--- src/rtl/dispatch_queue_if.sv ---
// rtl/dispatch_queue_if.sv - payload types and rename/RS handshake bundle for dispatch_queue
package dispatch_queue_pkg;
  localparam int PHY_REG_NUM = 64;
  localparam int PREG_W      = $clog2(PHY_REG_NUM);
  localparam int WB_WIDTH    = 4;
  localparam int ROB_W       = 6;

  typedef struct packed {
    logic [ROB_W-1:0]  rob_idx;
    logic [PREG_W-1:0] pdest;
    logic [PREG_W-1:0] psrc0;
    logic              psrc0_ready;
    logic [PREG_W-1:0] psrc1;
    logic              psrc1_ready;
  } RsBaseSt;

  typedef struct packed {
    logic [3:0]  fu_op;
    logic [11:0] imm;
  } OptionCodeSt;
endpackage

interface dispatch_queue_if #(
  parameter int BANK_NUM = 2
);
  import dispatch_queue_pkg::*;

  logic [BANK_NUM-1:0]                 rn_valid_i;
  logic                                rn_ready_o;
  RsBaseSt                             rs_base_i     [BANK_NUM];
  OptionCodeSt                         option_code_i [BANK_NUM];
  logic [WB_WIDTH-1:0]                 wb_i;
  logic [WB_WIDTH-1:0][PREG_W-1:0]     wb_pdest_i;
  logic [BANK_NUM-1:0]                 wr_valid_o;
  logic [BANK_NUM-1:0]                 wr_ready_i;
  RsBaseSt                             rs_base_o     [BANK_NUM];
  OptionCodeSt                         option_code_o [BANK_NUM];

  modport master (
    output rn_valid_i, rs_base_i, option_code_i, wb_i, wb_pdest_i, wr_ready_i,
    input  rn_ready_o, wr_valid_o, rs_base_o, option_code_o
  );

  modport slave (
    input  rn_valid_i, rs_base_i, option_code_i, wb_i, wb_pdest_i, wr_ready_i,
    output rn_ready_o, wr_valid_o, rs_base_o, option_code_o
  );
endinterface

--- src/rtl/dispatch_queue.sv ---
// rtl/dispatch_queue.sv - in-order circular dispatch queue between rename and RS banks with wakeup snooping
// Optional macro DQ_ENQ_WAKEUP_BYPASS_EN: also snoop the writeback bus for entries being enqueued.
module dispatch_queue
  import dispatch_queue_pkg::*;
#(
  parameter int QUEUE_DEPTH = 8,
  parameter int BANK_NUM    = 2
) (
  input  logic          clk,
  input  logic          a_rst_n,
  input  logic          flush_i,
  dispatch_queue_if.slave dq
);
  localparam int PTR_W = $clog2(QUEUE_DEPTH);
  localparam int CNT_W = PTR_W + 1;
  localparam logic [CNT_W-1:0] DEPTH_C = CNT_W'(QUEUE_DEPTH);
  localparam logic [CNT_W-1:0] BANK_C  = CNT_W'(BANK_NUM);
  localparam logic [CNT_W-1:0] ONE_C   = CNT_W'(1);

  logic [PTR_W-1:0] head_q, head_d, tail_q, tail_d;
  logic [CNT_W-1:0] count_q, count_d, enq_cnt, deq_cnt;
  logic             enq_en;
  logic             run;
  logic [BANK_NUM-1:0] wr_valid;
  logic [PTR_W-1:0] rd_idx [BANK_NUM];
  logic [PTR_W-1:0] wr_idx [BANK_NUM];
  RsBaseSt          enq_base [BANK_NUM];

  RsBaseSt     base_q [QUEUE_DEPTH];
  OptionCodeSt opt_q  [QUEUE_DEPTH];

  function automatic logic wake_hit(
    input logic [PREG_W-1:0]               p,
    input logic [WB_WIDTH-1:0]             wb,
    input logic [WB_WIDTH-1:0][PREG_W-1:0] pdest
  );
    logic hit;
    hit = 1'b0;
    for (int j = 0; j < WB_WIDTH; j++) begin
      hit = hit | (wb[j] && (pdest[j] == p));
    end
    return hit;
  endfunction

  // Readiness uses registered occupancy only; a same-cycle dequeue earns no credit.
  assign dq.rn_ready_o = (DEPTH_C - count_q) >= BANK_C;
  assign enq_en        = dq.rn_ready_o && !flush_i;
  assign dq.wr_valid_o = wr_valid;

  always_comb begin
    enq_cnt = '0;
    deq_cnt = '0;
    run     = 1'b1;
    for (int k = 0; k < BANK_NUM; k++) begin
      rd_idx[k]   = head_q + PTR_W'(k);
      wr_idx[k]   = tail_q + PTR_W'(k);
      wr_valid[k] = !flush_i && (count_q > CNT_W'(k));
      // A stalled lane blocks every lane above it to keep dispatch in order.
      run = run && wr_valid[k] && dq.wr_ready_i[k];
      if (run) deq_cnt = deq_cnt + ONE_C;
      if (enq_en && dq.rn_valid_i[k]) enq_cnt = enq_cnt + ONE_C;

      dq.rs_base_o[k]             = base_q[rd_idx[k]];
      dq.rs_base_o[k].psrc0_ready = base_q[rd_idx[k]].psrc0_ready
                                    | wake_hit(base_q[rd_idx[k]].psrc0, dq.wb_i, dq.wb_pdest_i);
      dq.rs_base_o[k].psrc1_ready = base_q[rd_idx[k]].psrc1_ready
                                    | wake_hit(base_q[rd_idx[k]].psrc1, dq.wb_i, dq.wb_pdest_i);
      dq.option_code_o[k]         = opt_q[rd_idx[k]];

      enq_base[k] = dq.rs_base_i[k];
`ifdef DQ_ENQ_WAKEUP_BYPASS_EN
      enq_base[k].psrc0_ready = dq.rs_base_i[k].psrc0_ready
                                | wake_hit(dq.rs_base_i[k].psrc0, dq.wb_i, dq.wb_pdest_i);
      enq_base[k].psrc1_ready = dq.rs_base_i[k].psrc1_ready
                                | wake_hit(dq.rs_base_i[k].psrc1, dq.wb_i, dq.wb_pdest_i);
`endif
    end
    head_d  = head_q + deq_cnt[PTR_W-1:0];
    tail_d  = tail_q + enq_cnt[PTR_W-1:0];
    count_d = count_q + enq_cnt - deq_cnt;
  end

  always_ff @(posedge clk or negedge a_rst_n) begin
    if (!a_rst_n) begin
      head_q  <= '0;
      tail_q  <= '0;
      count_q <= '0;
    end else if (flush_i) begin
      head_q  <= '0;
      tail_q  <= '0;
      count_q <= '0;
    end else begin
      head_q  <= head_d;
      tail_q  <= tail_d;
      count_q <= count_d;
    end
  end

  // Stale slots may also be woken; they are never visible while their lane is invalid.
  always_ff @(posedge clk) begin
    for (int e = 0; e < QUEUE_DEPTH; e++) begin
      base_q[e].psrc0_ready <= base_q[e].psrc0_ready
                               | wake_hit(base_q[e].psrc0, dq.wb_i, dq.wb_pdest_i);
      base_q[e].psrc1_ready <= base_q[e].psrc1_ready
                               | wake_hit(base_q[e].psrc1, dq.wb_i, dq.wb_pdest_i);
    end
    for (int k = 0; k < BANK_NUM; k++) begin
      if (enq_en && dq.rn_valid_i[k]) begin
        base_q[wr_idx[k]] <= enq_base[k];
        opt_q[wr_idx[k]]  <= dq.option_code_i[k];
      end
    end
  end
endmodule

--- src/flat_wrapper.sv ---
// flat-port wrapper written by rule: the top's interface ports become plain ports
module dispatch_queue_flat import dispatch_queue_pkg::*;
#(
  parameter int QUEUE_DEPTH = 8,
  parameter int BANK_NUM    = 2
)
  (clk, a_rst_n, flush_i, dq_rn_valid_i, dq_rs_base_i, dq_option_code_i, dq_wb_i, dq_wb_pdest_i, dq_wr_ready_i, dq_rn_ready_o, dq_wr_valid_o, dq_rs_base_o, dq_option_code_o);
  dispatch_queue_if #(.BANK_NUM(BANK_NUM)) dq_i ();
  input  logic clk;
  input  logic a_rst_n;
  input  logic flush_i;
  input wire logic [$bits(dq_i.rn_valid_i)-1:0] dq_rn_valid_i;
  input wire logic [$bits(dq_i.rs_base_i)-1:0] dq_rs_base_i;
  input wire logic [$bits(dq_i.option_code_i)-1:0] dq_option_code_i;
  input wire logic [$bits(dq_i.wb_i)-1:0] dq_wb_i;
  input wire logic [$bits(dq_i.wb_pdest_i)-1:0] dq_wb_pdest_i;
  input wire logic [$bits(dq_i.wr_ready_i)-1:0] dq_wr_ready_i;
  output wire logic [$bits(dq_i.rn_ready_o)-1:0] dq_rn_ready_o;
  output wire logic [$bits(dq_i.wr_valid_o)-1:0] dq_wr_valid_o;
  output wire logic [$bits(dq_i.rs_base_o)-1:0] dq_rs_base_o;
  output wire logic [$bits(dq_i.option_code_o)-1:0] dq_option_code_o;
  assign dq_i.rn_valid_i = dq_rn_valid_i;
  assign dq_i.rs_base_i = {>>{dq_rs_base_i}};
  assign dq_i.option_code_i = {>>{dq_option_code_i}};
  assign dq_i.wb_i = dq_wb_i;
  assign dq_i.wb_pdest_i = dq_wb_pdest_i;
  assign dq_i.wr_ready_i = dq_wr_ready_i;
  assign dq_rn_ready_o = dq_i.rn_ready_o;
  assign dq_wr_valid_o = dq_i.wr_valid_o;
  assign dq_rs_base_o = {>>{dq_i.rs_base_o}};
  assign dq_option_code_o = {>>{dq_i.option_code_o}};
  dispatch_queue #(.QUEUE_DEPTH(QUEUE_DEPTH), .BANK_NUM(BANK_NUM)) u_core (.clk(clk), .a_rst_n(a_rst_n), .flush_i(flush_i), .dq(dq_i));
endmodule
--- config.mk ---
export PLATFORM = ihp-sg13g2
export DESIGN_NAME = dispatch_queue_flat
export DESIGN_NICKNAME = d
export VERILOG_FILES = /design/src/rtl/dispatch_queue_if.sv /design/src/rtl/dispatch_queue.sv /design/src/flat_wrapper.sv
export SDC_FILE = /design/constraint.sdc
export NUM_CORES = 1
export LEC_CHECK = 0
export ABC_AREA = 1
export BUFFER_PORTS_ARGS = -buffer_cell sg13g2_buf_2
export CORE_ASPECT_RATIO = 0.6
export CORE_MARGIN = 20
export CORE_UTILIZATION = 56
export CTS_CLUSTER_DIAMETER = 150
export CTS_CLUSTER_SIZE = 8
export DETAILED_ROUTE_END_ITERATION = 8
export HOLD_SLACK_MARGIN = 0.02
export PLACE_DENSITY = 0.83
export SYNTH_ARGS = -nofsm -noshare
export SYNTH_HDL_FRONTEND = slang
export SYNTH_SLANG_ARGS = --single-unit
--- constraint.sdc ---
create_clock -name clk -period 1.5 [get_ports clk]
set_clock_uncertainty 0.1 [all_clocks]
set_input_delay 0.225 -clock clk [delete_from_list [all_inputs] [get_ports clk]]
set_output_delay 0.225 -clock clk [all_outputs]
set_load 0.005 [all_outputs]
=== Word level (Yosys, flattened, before mapping) ===
Memory sizes are Yosys's and may differ from the RTL's.
Cells that the tools add are included.

* Add/subtract/negate cells: 9
* Order comparisons: 3
* Eq/ne operators: 80
* Muxes and demuxes: 11
* Bitwise operators: 80
* Reduce and logical (&&, ||, !) cells: 89

{| class="wikitable"
|+ Operator list
! kind !! number
|-
| $eq 6x6->1 || 80
|-
| $logic_and 1x1->1 || 88
|-
| $or 1x1->1 || 80
|-
| $mux 4 || 3
|-
| $add 4x1->4 const B || 2
|-
| $gt 4x1->1 const B || 2
|-
| $add 3x1->3 const B || 2
|-
| $add 3x3->3 || 2
|-
| $mux 1 || 6
|-
| $mux 3 || 2
|-
| $add 4x4->4 || 1
|-
| $ge 4x2->1 const B || 1
|-
| $sub 4x4->4 || 1
|-
| $sub 4x4->4 const A || 1
|-
| $logic_not 1->1 || 1
|}

* Bits in registers: 10
* Bits in writable memories: 336
* Input bits: 119
* Output and inout bits: 87
* Memories: 2

{| class="wikitable"
|+ Memory list
! memory !! depth !! bits a word !! read ports !! clocked after memory_dff !! wr ports !! RTL line !! source
|-
| u_core.base_q || 8 || 26 || 10 || 0 || 10 || dispatch_queue.sv:29 || <nowiki>RsBaseSt base_q [QUEUE_DEPTH];</nowiki>
|-
| u_core.opt_q || 8 || 16 || 2 || 0 || 2 || dispatch_queue.sv:30 || <nowiki>OptionCodeSt opt_q [QUEUE_DEPTH];</nowiki>
|}

=== Longest topological paths before layout ===
* Word-level depth: 10
* Mapped depth: 16

=== Least setup slack after synthesis ===
Ideal clock, no wire load.

* Path type: reg-to-output
* Start point: register u_core.head_q[1]
* End point: output port dq_rs_base_o[7]
* Data arrival time: 1193 ps
* Required time: 1175 ps
* Path slack: -18 ps
* Stages on the path, launching flop included: 14
* Path through: dfrbpq_1 buf_8 nand2_2 xnor2_1 buf_4 inv_8 buf_8 nand4_1 nand2_2 xnor2_1 nand3_1 nor3_1 nor2_1 nand3_1

* Word-level cells in the longest chain between the ends: 8
* Elaborated cells on any way between the ends: 14
* Those cells by class: 1 x add/sub; 4 x eq/ne; 4 x bitwise; 4 x reduce/logical; 1 x memory

{| class="wikitable"
|+ RTL lines
! what !! RTL line !! source
|-
| start, declared || dispatch_queue.sv:20 || <nowiki>logic [PTR_W-1:0] head_q, head_d, tail_q, tail_d;</nowiki>
|-
| start signal, assigned || dispatch_queue.sv:85 || <nowiki>head_q <= '0;</nowiki>
|-
| start signal, assigned || dispatch_queue.sv:89 || <nowiki>head_q <= '0;</nowiki>
|-
| start signal, assigned || dispatch_queue.sv:93 || <nowiki>head_q <= head_d;</nowiki>
|-
| $add 3x1->3 (*) || dispatch_queue.sv:55 || <nowiki>rd_idx[k] = head_q + PTR_W'(k);</nowiki>
|-
| $mem_v2 8x26 (*) || n/a ||
|-
| $eq 6x6->1 || dispatch_queue.sv:40 || <nowiki>hit = hit | (wb[j] && (pdest[j] == p));</nowiki>
|-
| $logic_and 1x1->1 || dispatch_queue.sv:40 ||
|-
| $or 1x1->1 (3 in series) || dispatch_queue.sv:40 ||
|-
| $or 1x1->1 (*) || dispatch_queue.sv:65 || <nowiki>| wake_hit(base_q[rd_idx[k]].psrc0, dq.wb_i, dq.wb_pdest_i);</nowiki>
|-
| end, declared || flat_wrapper.sv:20 || <nowiki>output wire logic [$bits(dq_i.rs_base_o)-1:0] dq_rs_base_o;</nowiki>
|}

Mark *: on every way between the ends. The rest lies on a longest branch, timed or not.

=== Worst setup path in the final report ===
Ends and elaborated chain as after synthesis.

==> results.json <==
{
  "seq_area_um2": 16960,
  "vias": 41863,
  "netlist.area_leader.share_pct": 35.07,
  "drtAntennaViolNets": 0,
  "grt_usage_pct": 20.64,
  "start_util_pct": 57.24,
  "drc_errors": 8,
  "synth_ff_type": "dfrbpq_1",
  "fin_hold_ws_ns": 0.07363,
  "syn_area_um2": 48350,
  "cp_slowest_stage_delay_ns": 0.24,
  "fin_crit_ns": 2.601,
  "cts_sinks": 346,
  "wire_per_inst_um": 48.46,
  "yosysMostFrequentCell": "o21ai_1",
  "insertion_delay_ns": 0.31,
  "criticalPathCategory": "reg2out",
  "powerDensity_nw_per_um2": 737.8,
  "setup_viol": 427,
  "cts_buffers": 53,
  "hp-class": "in2reg",
  "final_cells": 4845,
  "routed_wl_um": 234800,
  "gr-total-overflow": 0,
  "fp.dieW_um": 419.3,
  "grt_start_max_net_pins": 9,
  "via_per_inst": 8.640,
  "run_status": "complete, but fails checks",
  "first_global_vias": 33161,
  "cellLeakagePower_nw": 1873,
  "maxSlewHeadroom_pct": 83.95,
  "ys_warn_count": 1,
  "cp_slowest_cell": "dfrbpq_2",
  "path_max_fanout": 7,
  "finalHoldViolCount": 0,
  "synthToLayoutAreaGrowth_pct": 41.82,
  "drive_above_1_share_pct": 22.44,
  "grt_pass1_wl_um": 266500,
  "clockBufferDepth": 3,
  "synth.area.top_cells": "dfrbpq_1, a22oi_1, o21ai_1",
  "p_total_mw": 50.59,
  "endpoint_kind": "output pin",
  "syn_inst": 3700,
  "num_tap_cells": 0,
  "antenna_found_initial": 0,
  "clkSlewWorstSetupHoldPaths_ns": 0.04,
  "dpl.hpwl_um": 139300,
  "antenna_cells": 0,
  "fanout_violations": 0,
  "netlist_top_cells_count": "o21ai_1, a22oi_1, inv_1",
  "worstSetupStartpointType": "flop",
  "dieArea_um2": 112200,
  "syn_avg_cell_area_um2": 13.07,
  "finalCritPeriodShare_pct": 173.4,
  "htreeDepth": 3,
  "fmax_mhz": 384.5,
  "num_rows": 59,
  "multi_input_area_um2": 24980,
  "utilization_pct": 81.18,
  "fin_ws_ns": -1.101,
  "cap_violations": 0,
  "crit_arrival_ns": 2.28,
  "drt_iter0_markers": 7973,
  "die_h_um": 267.6,
  "slew_violations": 0,
  "port_buffers": 205,
  "worst_pin_slew_ns": 0.4024,
  "synth.distinct_cells": 37,
  "fin_nets": 4960,
  "ys_ff_latch": 346,
  "seq_area_frac_synth_pct": 35.07,
  "dr.pass1.iters": 9,
  "crit_chain": "nand2_2 > xnor2_1 > buf_8 > inv_16 > buf_2 > nand4_1 > nand2_2 > buf_8 > inv_8 > a22oi_1 > nand2_1 > nor3_1 > nor2_1 > nand3_1 > buf_2",
  "tritoncts": "built",
  "ios": 206,
  "fillers": 2491,
  "required_ns": 1.17,
  "routabilityCongestion": 0.7183,
  "yosysTopAreaCell": "dfrbpq_1",
  "rsz0062_at_grt": "yes",
  "place_inst": 4599,
  "vdd_ir_drop_max_v": 0.01523,
  "cts_root_buffer": "buf_16",
  "coreArea_um2": 84460,
  "violations": "DRC, setup timing"
}
worst max-delay path: cells and delay by family (launching register included):
kind / cells / cell delay (ns)
XOR/XNOR: 1 / 0.17
buffers and inverters: 6 / 0.49
AND/OR/NAND/NOR: 7 / 0.94
flip-flops: 1 / 0.24
AO/OA/AOI/OAI: 1 / 0.10
repair_timing:
item,CTS,global route
pin swaps,62,188
resized for setup,285,516
hold buffers,3,0
setup buffers,35,173
endpoints found under the hold margin,4,0
setup endpoints to repair,410,425
gates cloned,0,0
placed cells by master, fill, tap and decap left out, types with 18 or more instances in the layout:
| cell | netlist | layout |
|---|---|---|
| nand4_1 | 103 | 103 |
| a21oi_2 | 2 | 32 |
| a21oi_1 | 171 | 141 |
| dfrbpq_1 | 346 | 340 |
| nand2_2 | 33 | 63 |
| nor3_1 | 34 | 19 |
| buf_16 | 1 | 176 |
| nand3_1 | 96 | 96 |
| buf_8 | 35 | 261 |
| inv_4 | 10 | 24 |
| a22oi_1 | 544 | 544 |
| nor2_1 | 219 | 186 |
| buf_4 | 51 | 74 |
| tiehi | 1 | 336 |
| buf_1 | 301 | 444 |
| inv_2 | 32 | 27 |
| o21ai_1 | 607 | 607 |
| xnor2_1 | 99 | 99 |
| a221oi_1 | 114 | 114 |
| nor2_2 | 10 | 43 |
| xor2_1 | 44 | 44 |
| nand2_1 | 257 | 227 |
| inv_1 | 376 | 360 |
| buf_2 | 97 | 335 |
| nand2b_1 | 21 | 18 |
| nor4_1 | 33 | 19 |
kinds of logic after synthesis:
kind of cell,synth area share (%)
xor+xnor,4.295
flops,35.07
buf+inv,14.65
mux,0.4130
other cells,0.01502
compound gates,30.43
simple gates,15.12
routing by layer:
layer   wire, µm  track usage [%]  vias up  part of all wire (%)
Metal5     19460            2.156        -                   8.3
Metal1         -                -    15295                     -
Metal3     87660            35.35     6795                    37
Metal4     54020            3.802     2072                    23
Metal2     73670            41.96    17701                    31
power breakdown:
| group | switching, mW | internal [mW] |
|---|---|---|
| Combinational | 12.5 | 9.22 |
| Clock | 3.37 | 5.54 |
| Sequential | 2.80 | 17.2 |
cell type report:
| class | count | area share, % |
|---|---|---|
| Clock buffer | 57 | 3.771 |
| Clock inverter | 2 | 0.02646 |
| Inverter | 419 | 3.858 |
| Timing Repair Buffer | 1236 | 27.62 |
| Sequential cell | 346 | 24.74 |
| Tie cell | 336 | 3.556 |
| Multi-Input combinational cell | 2449 | 36.43 |
sequential cells by signal (all words and copies together) (netlist names):
name            cells
u_core.opt_q      128
u_core.tail_q       3
u_core.count_q      4
u_core.base_q     208
u_core.head_q       3
metrics by stage:
step	TNS (ns)	setup slack, ns	instance area, µm²
after detailed placement	-48.13	-0.8268	57840
after global placement	-41.62	-0.3902	57820
final	-100.11	-1.101	68570
after CTS	-37.67	-0.7121	62520
after global routing	-117.90	-1.090	68570
after floorplan	-0.008831	-0.008831	50790
final timing paths:
path	from	endpoint	slack [ns]	depth (start not counted)
max	u_core.head_q[1]	dq_rs_base_o[7]	-1.10	15
min in group asynchronous	a_rst_n	u_core.count_q[3]	0.36	2
min	dq_option_code_i[25]	u_core.opt_q[0][9]	0.07	3
max reg2reg	u_core.base_q[2][3]	u_core.base_q[2][0]	-0.36	9
min reg2reg	u_core.opt_q[3][4]	u_core.opt_q[3][4]	0.21	2
max in group asynchronous	a_rst_n	u_core.head_q[2]	0.53	3
Power figures use the tool's default switching activity.
